===== config.mk =====
export PLATFORM = asap7
export DESIGN_NAME = branch_redirect_ctrl
export DESIGN_NICKNAME = d
export VERILOG_FILES = /design/src/rtl/branch_redirect_ctrl_pkg.sv /design/src/rtl/branch_redirect_ctrl_sat_counter.sv /design/src/rtl/branch_redirect_ctrl.sv
export SDC_FILE = /design/constraint.sdc
export NUM_CORES = 1
export LEC_CHECK = 0
export ABC_AREA = 1
export BUFFER_PORTS_ARGS = -buffer_cell BUFx2_ASAP7_75t_R
export CELL_PAD_IN_SITES_DETAIL_PLACEMENT = 1
export CELL_PAD_IN_SITES_GLOBAL_PLACEMENT = 1
export CORE_MARGIN = 1
export CORE_UTILIZATION = 49
export CORNER = BC
export CTS_BUF_LIST = BUFx2_ASAP7_75t_R
export CTS_CLUSTER_DIAMETER = 10
export DETAILED_ROUTE_END_ITERATION = 6
export PLACE_DENSITY_LB_ADDON = 0.1
export SETUP_SLACK_MARGIN = 10.0
export SLEW_MARGIN = 15
export SYNTH_ARGS = -nofsm -noshare
export SYNTH_HDL_FRONTEND = slang
export SYNTH_SLANG_ARGS = --single-unit

===== constraint.sdc =====
# times in ps, capacitances in fF
create_clock -name clk -period 450 [get_ports clk]
set_clock_uncertainty 10 [all_clocks]
set_input_delay 90 -clock clk [delete_from_list [all_inputs] [get_ports clk]]
set_output_delay 90 -clock clk [all_outputs]
set_load 1 [all_outputs]

===== src/rtl/branch_redirect_ctrl_pkg.sv =====
// ============================================================================
// Module      : branch_redirect_ctrl_pkg
// Description : Shared constants for the EX-stage branch redirect controller.
//               The package holds the FSM state encoding, the target
//               alignment mask and the default flush length.
// Revision    : 1.0 - initial release
// ============================================================================
`default_nettype none

package branch_redirect_ctrl_pkg;

    // Controller states
    localparam logic [1:0] c_ST_IDLE     = 2'd0;
    localparam logic [1:0] c_ST_REDIRECT = 2'd1;
    localparam logic [1:0] c_ST_FLUSH    = 2'd2;

    // RV32I without the C extension needs 4-byte aligned targets. Bit 0 is
    // always 0, because JALR clears it and branch/JAL offsets are even.
    // Only bit 1 can therefore flag a misaligned target.
    localparam logic [1:0] c_ALIGN_MASK = 2'b10;

    // Default number of cycles that flush stays high after fetch accepts
    localparam int unsigned c_FLUSH_CYCLES_DEFAULT = 2;

endpackage : branch_redirect_ctrl_pkg

`default_nettype wire


===== src/rtl/branch_redirect_ctrl_sat_counter.sv =====
// ============================================================================
// Module      : sat_counter
// Description : Up-counter that saturates at all-ones and never wraps.
//               A synchronous clear takes priority over an increment.
// Ports       : clk   - clock
//               clear - synchronous clear to zero
//               inc   - increment request
//               count - current count value
// Revision    : 1.0 - initial release
// ============================================================================
`default_nettype none

module sat_counter #(
    parameter int unsigned CNT_W = 32
) (
    input  logic             clk,
    input  logic             clear,
    input  logic             inc,
    output logic [CNT_W-1:0] count
);

    logic [CNT_W-1:0] r_count;

    always_ff @(posedge clk) begin
        if (clear) begin
            r_count <= '0;
        end else if (inc && (r_count != {CNT_W{1'b1}})) begin
            r_count <= r_count + 1'b1;
        end
    end

    assign count = r_count;

endmodule : sat_counter

`default_nettype wire


===== src/rtl/branch_redirect_ctrl.sv =====
// ============================================================================
// Module      : branch_redirect_ctrl
// Description : Resolves control flow in the EX stage of the RV32I pipeline.
//               The module computes the branch or jump target and sends a
//               valid/ready redirect to fetch. It stalls EX while the
//               redirect is pending, then holds a timed flush of IF/ID and
//               ID/EX. A misaligned target raises a one-cycle exception.
//               Two saturating perf counters track resolved branches and
//               jumps, and accepted redirects.
// Ports       : clk, rst                 - clock, synchronous active-high reset
//               ex_valid, ex_is_*        - EX slot and decode information
//               branch_taken             - comparator result
//               ex_pc, ex_imm, ex_rs1    - target operands
//               redir_valid/ready/pc     - redirect handshake to fetch
//               flush, ex_stall          - pipeline control
//               misalign_exc/addr        - misaligned-target exception
//               perf_resolved/redirects  - saturating event counters
// Revision    : 1.0 - initial release
// ============================================================================
`default_nettype none

module branch_redirect_ctrl
    import branch_redirect_ctrl_pkg::*;
#(
    parameter int unsigned XLEN         = 32,
    parameter int unsigned FLUSH_CYCLES = c_FLUSH_CYCLES_DEFAULT,
    parameter int unsigned CNT_W        = 32
) (
    input  logic             clk,
    input  logic             rst,
    input  logic             ex_valid,
    input  logic             ex_is_branch,
    input  logic             ex_is_jal,
    input  logic             ex_is_jalr,
    input  logic             branch_taken,
    input  logic [XLEN-1:0]  ex_pc,
    input  logic [XLEN-1:0]  ex_imm,
    input  logic [XLEN-1:0]  ex_rs1,
    output logic             redir_valid,
    input  logic             redir_ready,
    output logic [XLEN-1:0]  redir_pc,
    output logic             flush,
    output logic             ex_stall,
    output logic             misalign_exc,
    output logic [XLEN-1:0]  misalign_addr,
    output logic [CNT_W-1:0] perf_resolved,
    output logic [CNT_W-1:0] perf_redirects
);

    localparam logic [2:0] c_FLUSH_LOAD = 3'(FLUSH_CYCLES);

    logic [1:0]      r_state;
    logic [1:0]      w_state_nxt;
    logic [2:0]      r_flush_cnt;
    logic [XLEN-1:0] r_redir_pc;
    logic            r_misalign_exc;
    logic [XLEN-1:0] r_misalign_addr;

    logic            w_event;
    logic            w_take;
    logic [XLEN-1:0] w_jalr_sum;
    logic [XLEN-1:0] w_target;
    logic            w_misaligned;
    logic            w_accept;

    // ------------------------------------------------------------------
    // Resolve decision and target
    // ------------------------------------------------------------------
    // An event is accepted only in IDLE. In any other state, EX holds a
    // stalled or already-flushed slot.
    assign w_event    = (r_state == c_ST_IDLE) && ex_valid
                        && (ex_is_branch || ex_is_jal || ex_is_jalr);
    assign w_take     = ex_is_jal || ex_is_jalr || (ex_is_branch && branch_taken);
    assign w_jalr_sum = ex_rs1 + ex_imm;
    // JALR has top priority. A branch that is also flagged as JAL uses the
    // same pc+imm target, so no third arm is needed.
    assign w_target   = ex_is_jalr ? {w_jalr_sum[XLEN-1:1], 1'b0} : (ex_pc + ex_imm);
    assign w_misaligned = |(w_target[1:0] & c_ALIGN_MASK);
    assign w_accept   = (r_state == c_ST_REDIRECT) && redir_ready;

    // ------------------------------------------------------------------
    // FSM: state register
    // ------------------------------------------------------------------
    always_ff @(posedge clk) begin
        if (rst) begin
            r_state <= c_ST_IDLE;
        end else begin
            r_state <= w_state_nxt;
        end
    end

    // ------------------------------------------------------------------
    // FSM: next state
    // ------------------------------------------------------------------
    always_comb begin
        w_state_nxt = r_state;
        case (r_state)
            c_ST_IDLE: begin
                if (w_event && w_take && !w_misaligned) begin
                    w_state_nxt = c_ST_REDIRECT;
                end
            end
            c_ST_REDIRECT: begin
                if (redir_ready) begin
                    w_state_nxt = c_ST_FLUSH;
                end
            end
            c_ST_FLUSH: begin
                if (r_flush_cnt <= 3'd1) begin
                    w_state_nxt = c_ST_IDLE;
                end
            end
            default: w_state_nxt = c_ST_IDLE;
        endcase
    end

    // ------------------------------------------------------------------
    // FSM: outputs
    // ------------------------------------------------------------------
    always_comb begin
        redir_valid = 1'b0;
        flush       = 1'b0;
        ex_stall    = 1'b0;
        case (r_state)
            c_ST_REDIRECT: begin
                redir_valid = 1'b1;
                flush       = 1'b1;
                ex_stall    = 1'b1;
            end
            c_ST_FLUSH: begin
                flush       = 1'b1;
            end
            default: ;
        endcase
    end

    // ------------------------------------------------------------------
    // Datapath registers
    // ------------------------------------------------------------------
    always_ff @(posedge clk) begin
        if (rst) begin
            r_flush_cnt     <= 3'd0;
            r_redir_pc      <= '0;
            r_misalign_exc  <= 1'b0;
            r_misalign_addr <= '0;
        end else begin
            r_misalign_exc <= 1'b0;
            if (w_event && w_take) begin
                if (w_misaligned) begin
                    r_misalign_exc  <= 1'b1;
                    r_misalign_addr <= w_target;
                end else begin
                    // Loaded only from IDLE, so the target stays stable
                    // while REDIRECT waits for ready.
                    r_redir_pc <= w_target;
                end
            end
            if (w_accept) begin
                r_flush_cnt <= c_FLUSH_LOAD;
            end else if (r_state == c_ST_FLUSH) begin
                r_flush_cnt <= r_flush_cnt - 3'd1;
            end
        end
    end

    assign redir_pc      = r_redir_pc;
    assign misalign_exc  = r_misalign_exc;
    assign misalign_addr = r_misalign_addr;

    // ------------------------------------------------------------------
    // Performance counters
    // ------------------------------------------------------------------
    sat_counter #(.CNT_W(CNT_W)) u_cnt_resolved (
        .clk   (clk),
        .clear (rst),
        .inc   (w_event),
        .count (perf_resolved)
    );

    sat_counter #(.CNT_W(CNT_W)) u_cnt_redirects (
        .clk   (clk),
        .clear (rst),
        .inc   (w_accept),
        .count (perf_redirects)
    );

endmodule : branch_redirect_ctrl

`default_nettype wire

==> run summary, run 1 <==
- **root buf cell** BUFx2_ASAP7_75t_R
- **PD cells** 6150 nW/um^2
- **Area Growth Syn to Fin** 9.38%
- **number of antenna cells inserted** 0
- **Synth Cell Area** 204 um^2
- **maximum resistive drop on vdd** 2.56 mV
- **leakage power** 133 nW
- **site row count** 75
- **outcome** finished clean
- **clock slew at the register clock pins of the worst setup and hold paths** 27 ps
- **clock tree sinks** 133
- **vias per std cell** 7.09
- **clock tree from TritonCTS** done
- **setup slack, reg-to-reg** 136 ps
- **Routed Wire Length** 5.18 mm
- **CTS Buffer Depth** 2
- **total die area** 502 um^2
- **post-synth net total** 1977
- **Detail Route Antenna Nets** 0
- **die extent in y** 22.4 um
- **nets** 2165
- **highest attainable clock frequency** 3180 MHz
- **cell with the most instances after synthesis** INVx1_ASAP7_75t_R
- **drc violations** 0
- **crit path capture type** flip-flop
- **worst slew pin tran** 224 ps
- **asr flop ratio synth** 0
- **Overflow after GRT** 0
- **CP Data Required Time** 493 ps
- **clock buffer count from CTS** 17
- **fraction of final layout cells sized beyond drive strength 1** 0.258
- **max-slew violations** 0
- **Detailed Routing Iterations Pass 1** 4
- **PostCTS Resize Cnt** 0
- **sequential share of the synthesized area** 0.190
- **Total Negative Setup Slacks** 0 ps
- **via total after detailed routing** 15755
- **shortest clock period the worst path allows after layout** 314 ps
- **worst stage delay on the critical path** 56 ps
- **most used flip-flop cell after synthesis** DFFHQNx1_ASAP7_75t_R
- **Rel. slew slack** 0.299
- **number of setup violations in the final report** 0
- **Port Buffers** 234
- **Tot Pwr** 1.37 mW
- **ranking of synthesized cells by area** DFFHQNx1_ASAP7_75t_R, AOI21x1_ASAP7_75t_R, NOR2x1_ASAP7_75t_R
- **total global routing track utilization** 0.126
- **average detailed-routed wire length per instance** 2.33 um
- **synthesized flop and latch total** 133
- **wire length of the first global-routing pass** 8.04 mm
- **final number of hold-violating endpoints** 0
- **Core Area** 412 um^2
- **HPWL reported at the end of detailed placement** 4.54 mm
- **Crit-path slowest cell** OAI21x1_ASAP7_75t_R
- **number of maximum-capacitance constraint violations** 0
- **gpl congestion** 0.571
- **number of buffers inserted by hold repair at cts** 0
- **pin count of the biggest net entering global routing** 96
- **Crit path arrival time** 358 ps
- **area share of the largest cell type after synthesis** 0.190
- **count of buffers added by post-CTS timing repair for setup** 0
- **total number of H-tree levels** 4
- **starting utilization of the core area** 0.495
- **largest fanout of any net on the critical path** 16
- **1st-iter DRT viols** 122
- **critical path cell sequence** NOR2x2 -> AND3x2 -> NAND2x2 -> NOR2x2 -> AND3x1 -> NAND2x2 -> OAI21x1 -> NOR2x1 -> AO21x1 -> NOR2x1
- **Boundary Pins** 236
- **Distinct cells, synth** 35
- **yosys synthesis warning count** 1
- **crit path kind** reg -> reg
- **most numerous cell types in the synthesized netlist** INVx1_ASAP7_75t_R, AOI21x1_ASAP7_75t_R, NOR2x1_ASAP7_75t_R, NAND2x1_ASAP7_75t_R, OAI21x1_ASAP7_75t_R
- **share of the clock period used by the worst path** 0.698
- **setup repair after global routing missed its margin** no
- **worst min path class** reg -> reg
- **area leader, netlist** DFFHQNx1_ASAP7_75t_R
- **Clk Latency, worst-skew pair** 62 ps
- **mean instance size in the synthesized netlist** 0.109 um^2
- **x dimension of the die** 22.4 um
- **vias in the first global route** 15478
- **kind of start point of the critical path** flip-flop
- **synthesized netlist cell count** 1871
==> flip-flops by register name (all words and copies together) (netlist names) <==
signal,flops
misalign_addr,32
u_cnt_redirects.count,32
u_cnt_resolved.count,32
redir_pc,31
r_flush_cnt,3
r_state,2
misalign_exc,1
==> report_power, final <==
group          switching, mW  leakage [nW]  internal [mW]
sequential            0.0167          21.8          0.483
combinational          0.391           109          0.236
clock                  0.179          1.52         0.0685
total                  0.587           133          0.787
==> worst paths after layout <==
kind / from / to / cells after the start
setup / recovery: u_cnt_redirects.count[1] / u_cnt_redirects.count[15] / 10
hold / removal: redir_pc[2] / redir_pc[2] / 1
setup reg to reg: u_cnt_redirects.count[1] / u_cnt_redirects.count[15] / 10
hold reg to reg: redir_pc[2] / redir_pc[2] / 1
==> logic make-up (layout without fill, tap and decap cells) <==
group                    after synthesis  after routing  share of synthesized area
buffers and inverters                373            574                     0.0929
AND/OR/NAND/NOR                      646            646                      0.295
other                                  1              1                   0.000214
flip-flops                           133            133                      0.190
AO/OA/AOI/OAI                        590            590                      0.322
adder cells (fa/ha/maj)                8              8                    0.00586
XOR/XNOR                             120            120                     0.0943
==> per-stage QoR <==
step / setup WS, ps / utilization / hold WS (ps) / area, um^2 / instances
after floorplan: 151 / - / 25.1 / 204 / 1871
after global placement: 105 / 0.535 / 25.8 / 221 / 2189
after detailed placement: 102 / 0.535 / 26.3 / 221 / 2189
after CTS: 133 / 0.541 / 27.1 / 223 / 2221
after global routing: 119 / 0.542 / 27.7 / 223 / 2222
final: 136 / 0.542 / 26.7 / 223 / 2222
==> layer usage <==
layer | global-route usage | routed length [um]
M2 | 0.277 | 1970
M3 | 0.280 | 2710
M6 | 0 | 0
M7 | 0 | 0
M5 | 0.0283 | 143
M4 | 0.0198 | 348
==> area by class of cell <==
type	instances	area, um^2
inverter	296	13.1
tie	1	0.0437
sequential	133	38.8
multi-input combinational	1364	146
tap	150	4.37
timing repair buffer	246	18.3
clock inverter	15	1.14
fill	3282	189
clock buffer	17	1.24
==> placed cells by master (no fill, tap or decap), drive strengths merged, types with 58 or more instances in the layout <==
cell type	count
OAI21	158
DFFHQN	133
BUF	263
XOR2	67
AND2	58
AOI21	276
NOR2	269
NAND2	222
INV	311
AO21	94
==> worst max-delay path: cells and delay by family, from the launching register on <==
| family | cells | cell delay (ps) |
|---|---|---|
| compound gates | 2 | 82 |
| simple gates | 8 | 159 |
| flops | 1 | 52 |
Note: power is estimated with default switching activity, not from simulation.
==> inputs of run 2 (changes only) <==
- ABC_AREA: 1 -> 0
- CORE_UTILIZATION: 49 -> 45
- clock period: 450 -> 310 ps (I/O delays scaled with it)
==> run 2 against run 1 <==
Net effect: sequential share of layout area up 0.50 points; combinational power is 39% higher; critical path depth decreased by 1; global-route usage decreased by 0.42 points; maximum frequency grew 6.6%; largest cell class unchanged.
==> run summary, run 2 <==
- **outcome** finished clean
- **crit path capture type** flip-flop
- **root buf cell** BUFx2_ASAP7_75t_R
- **ranking of synthesized cells by area** DFFHQNx1_ASAP7_75t_R, AND2x2_ASAP7_75t_R, XOR2x2_ASAP7_75t_R
- **clock buffer count from CTS** 17, unchanged
- **site row count** 73, -2.7%
- **setup slack, reg-to-reg** 15 ps, -121 ps
- **cell with the most instances after synthesis** INVx1_ASAP7_75t_R
- **Routed Wire Length** 4.88 mm, -5.8%
- **gpl congestion** 0.584, +2.3%
- **HPWL reported at the end of detailed placement** 4.15 mm, -8.7%
- **Post-Place Cells** 2071, -5.4%
- **Port Buffers** 234, unchanged
- **leakage power** 155 nW, +17%
- **mean instance size in the synthesized netlist** 0.115 um^2, +5.1%
- **number of fill cells** 3085, -6.0%
- **Highest Signal Layer** M5
- **total die area** 479 um^2, -4.5%
- **asr flop ratio synth** 0, unchanged
- **Clk Latency, worst-skew pair** 62 ps, about the same
- **count of non-filler cells in the finished layout** 2109, -5.1%
- **number of setup violations in the final report** 0, unchanged
- **endpoint of the worst hold path** r_state[1]
- **via total after detailed routing** 15390, -2.3%
- **kind of start point of the critical path** flip-flop
- **Boundary Pins** 236, unchanged
- **area leader, netlist** DFFHQNx1_ASAP7_75t_R
- **Distinct cells, synth** 43, +23%
- **vias per std cell** 7.30, +2.9%
- **drc violations** 0, unchanged
- **Overflow after GRT** 0, unchanged
- **area used by multi-input combinational logic** 125 um^2, -15%
- **Detailed Routing Iterations Pass 1** 4, unchanged
- **maximum resistive drop on vdd** 3.25 mV, +27%
- **synthesized netlist cell count** 1554, -17%
- **sum of M4 wire segment lengths after detailed routing** 355 um, +2.0%
- **Tot Pwr** 1.93 mW, +40%
- **Total Negative Setup Slacks** 0 ps, unchanged
- **pin count of the biggest net entering global routing** 47, -51%
- **Detail Route Antenna Nets** 0, unchanged
- **clock tree sinks** 133, unchanged
- **PD cells** 8880 nW/um^2, +44%
- **number of buffers inserted by hold repair at cts** 0, unchanged
- **CP Data Required Time** 348 ps, -145 ps
- **depth of the worst hold-timing path** 4, +3
- **total global routing track utilization** 0.122, -0.00417
- **highest attainable clock frequency** 3390 MHz, +6.6%
- **clock tree from TritonCTS** done
- **synthesized flop and latch total** 133, unchanged
- **most numerous cell types in the synthesized netlist** INVx1_ASAP7_75t_R, AND2x2_ASAP7_75t_R, DFFHQNx1_ASAP7_75t_R, OR3x1_ASAP7_75t_R, AND3x1_ASAP7_75t_R
- **die extent in y** 21.9 um, -2.3%
- **most common cell after layout, fill and taps aside** BUFx2_ASAP7_75t_R
- **Area Growth Syn to Fin** 21.8%
- **reg-to-reg critical path startpoint** u_cnt_redirects.count[13]
- **nets** 2056, -5.0%
- **total number of H-tree levels** 4, unchanged
- **worst hold path startpoint** redir_ready
- **1st-iter DRT viols** 326, +170%
- **number of antenna cells inserted** 0, unchanged
- **flip-flop and latch area** 38.8 um^2, unchanged
- **max-slew violations** 0, unchanged
- **Core Area** 391 um^2, -5.2%
- **worst slew pin tran** 94.9 ps, -129 ps
- **post-synth net total** 1660, -16%
- **Reg-to-Reg End** u_cnt_redirects.count[30]
- **Crit path arrival time** 333 ps, -24 ps
- **commonest non-fill, non-tap cells in the layout** BUFx2_ASAP7_75t_R, BUFx3_ASAP7_75t_R, INVx1_ASAP7_75t_R, AND2x2_ASAP7_75t_R, DFFHQNx1_ASAP7_75t_R
- **Rel. slew slack** 0.703, +0.404
- **fraction of final layout cells sized beyond drive strength 1** 0.510, +0.252
- **yosys synthesis warning count** 1, unchanged
- **area share of the largest cell type after synthesis** 0.218, +0.0277
- **final number of hold-violating endpoints** 0, unchanged
- **PostCTS Resize Cnt** 0, unchanged
- **average detailed-routed wire length per instance** 2.31 um, -0.80%
- **CTS Buffer Depth** 2, unchanged
- **share of the clock period used by the worst path** 0.951, +0.253
- **sequential share of the synthesized area** 0.218, +0.0277
- **crit path kind** reg -> reg
- **most used flip-flop cell after synthesis** DFFHQNx1_ASAP7_75t_R
- **routed wire length on M3** 2.44 mm, -10%
- **worst r2r path cells** 9, -1
- **x dimension of the die** 21.9 um, -2.3%
- **clock slew at the register clock pins of the worst setup and hold paths** 27 ps, about the same
- **vias in the first global route** 14934, -3.5%
- **number of maximum-capacitance constraint violations** 0, unchanged
- **shortest clock period the worst path allows after layout** 295 ps, -19.5 ps
- **largest fanout of any net on the critical path** 4, -12
- **detailed-routing wirelength on M2** 1.96 mm, -0.96%
- **wire length of the first global-routing pass** 7.53 mm, -6.3%
- **setup repair after global routing missed its margin** yes
- **worst min path class** in -> reg
- **starting utilization of the core area** 0.456, -0.0392
- **Synth Cell Area** 178 um^2, -13%
run 2: critical path: stages (launching register included):
cell	delay, ps
DFFHQNx1_ASAP7_75t_R	46
OR4x1_ASAP7_75t_R	29
OR4x2_ASAP7_75t_R	33
OR4x2_ASAP7_75t_R	32
OR3x2_ASAP7_75t_R	29
OR2x6_ASAP7_75t_R	21
OR3x2_ASAP7_75t_R	28
OR2x6_ASAP7_75t_R	22
OR3x1_ASAP7_75t_R	21
AOI21x1_ASAP7_75t_R	9
run 2: layer usage:
metal	up-vias	GRT usage
M1	6149	-
M2	8410	0.273
M3	686	0.261
M4	145	0.0283
M5	0	0.0249
M6	0	0
M7	-	0
run 2: per-stage QoR:
stage	area [um^2]	util	hold WS (ps)	worst slack, ps
2_1_floorplan	179	-	35.8	-3.84
6_report	217	0.556	21.7	15.2
4_1_cts	217	0.555	17.8	14.7
5_1_grt	217	0.556	15.1	9.61
3_3_place_gp	214	0.549	37.4	-24.8
3_5_place_dp	214	0.549	37.7	-25.6
run 2: power breakdown:
group,total [mW],internal (mW),switching [mW]
combinational,0.873,0.461,0.411
clock,0.342,0.0982,0.244
sequential,0.712,0.693,0.0184
run 2: worst max-delay path by stage:
stage                                   start                   endpoint  slack, ps  cells past startpoint
floorplan                           ex_imm[0]               redir_pc[22]         -4                     10
global placement                    ex_imm[0]               redir_pc[22]        -25                     12
detailed placement                  ex_imm[0]               redir_pc[22]        -26                     12
CTS                 u_cnt_redirects.count[13]  u_cnt_redirects.count[30]         15                      9
global route        u_cnt_redirects.count[13]  u_cnt_redirects.count[30]         10                      9
finish              u_cnt_redirects.count[13]  u_cnt_redirects.count[30]         15                      9
run 2: final cells by class:
type / instances / share of cell area
inverters: 191 / 0.0386
tie cells: 1 / 0.000202
flip-flops and latches: 133 / 0.179
clock buffers: 19 / 0.00638
multi-input cells: 1140 / 0.575
clock inverters: 13 / 0.00383
repair buffers: 466 / 0.177
well taps: 146 / 0.0196
run 2: what timing repair did:
| action | 4_1_cts | 5_1_grt |
|---|---|---|
| setup buffers | 1 | 5 |
| pin swaps | 0 | 1 |
| hold endpoints to repair | 0 | 0 |
| endpoints found under the setup margin | 1 | 3 |
run 2: cell families after synthesis:
| logic type | synth area share |
|---|---|
| AOI/OAI and AO/OA | 0.218 |
| xor gates and xnor gates | 0.109 |
| adders and majority gates | 0.0354 |
| buffers and inverters | 0.0841 |
| DFF | 0.218 |
| other | 0.000246 |
| and+or+nand+nor | 0.335 |
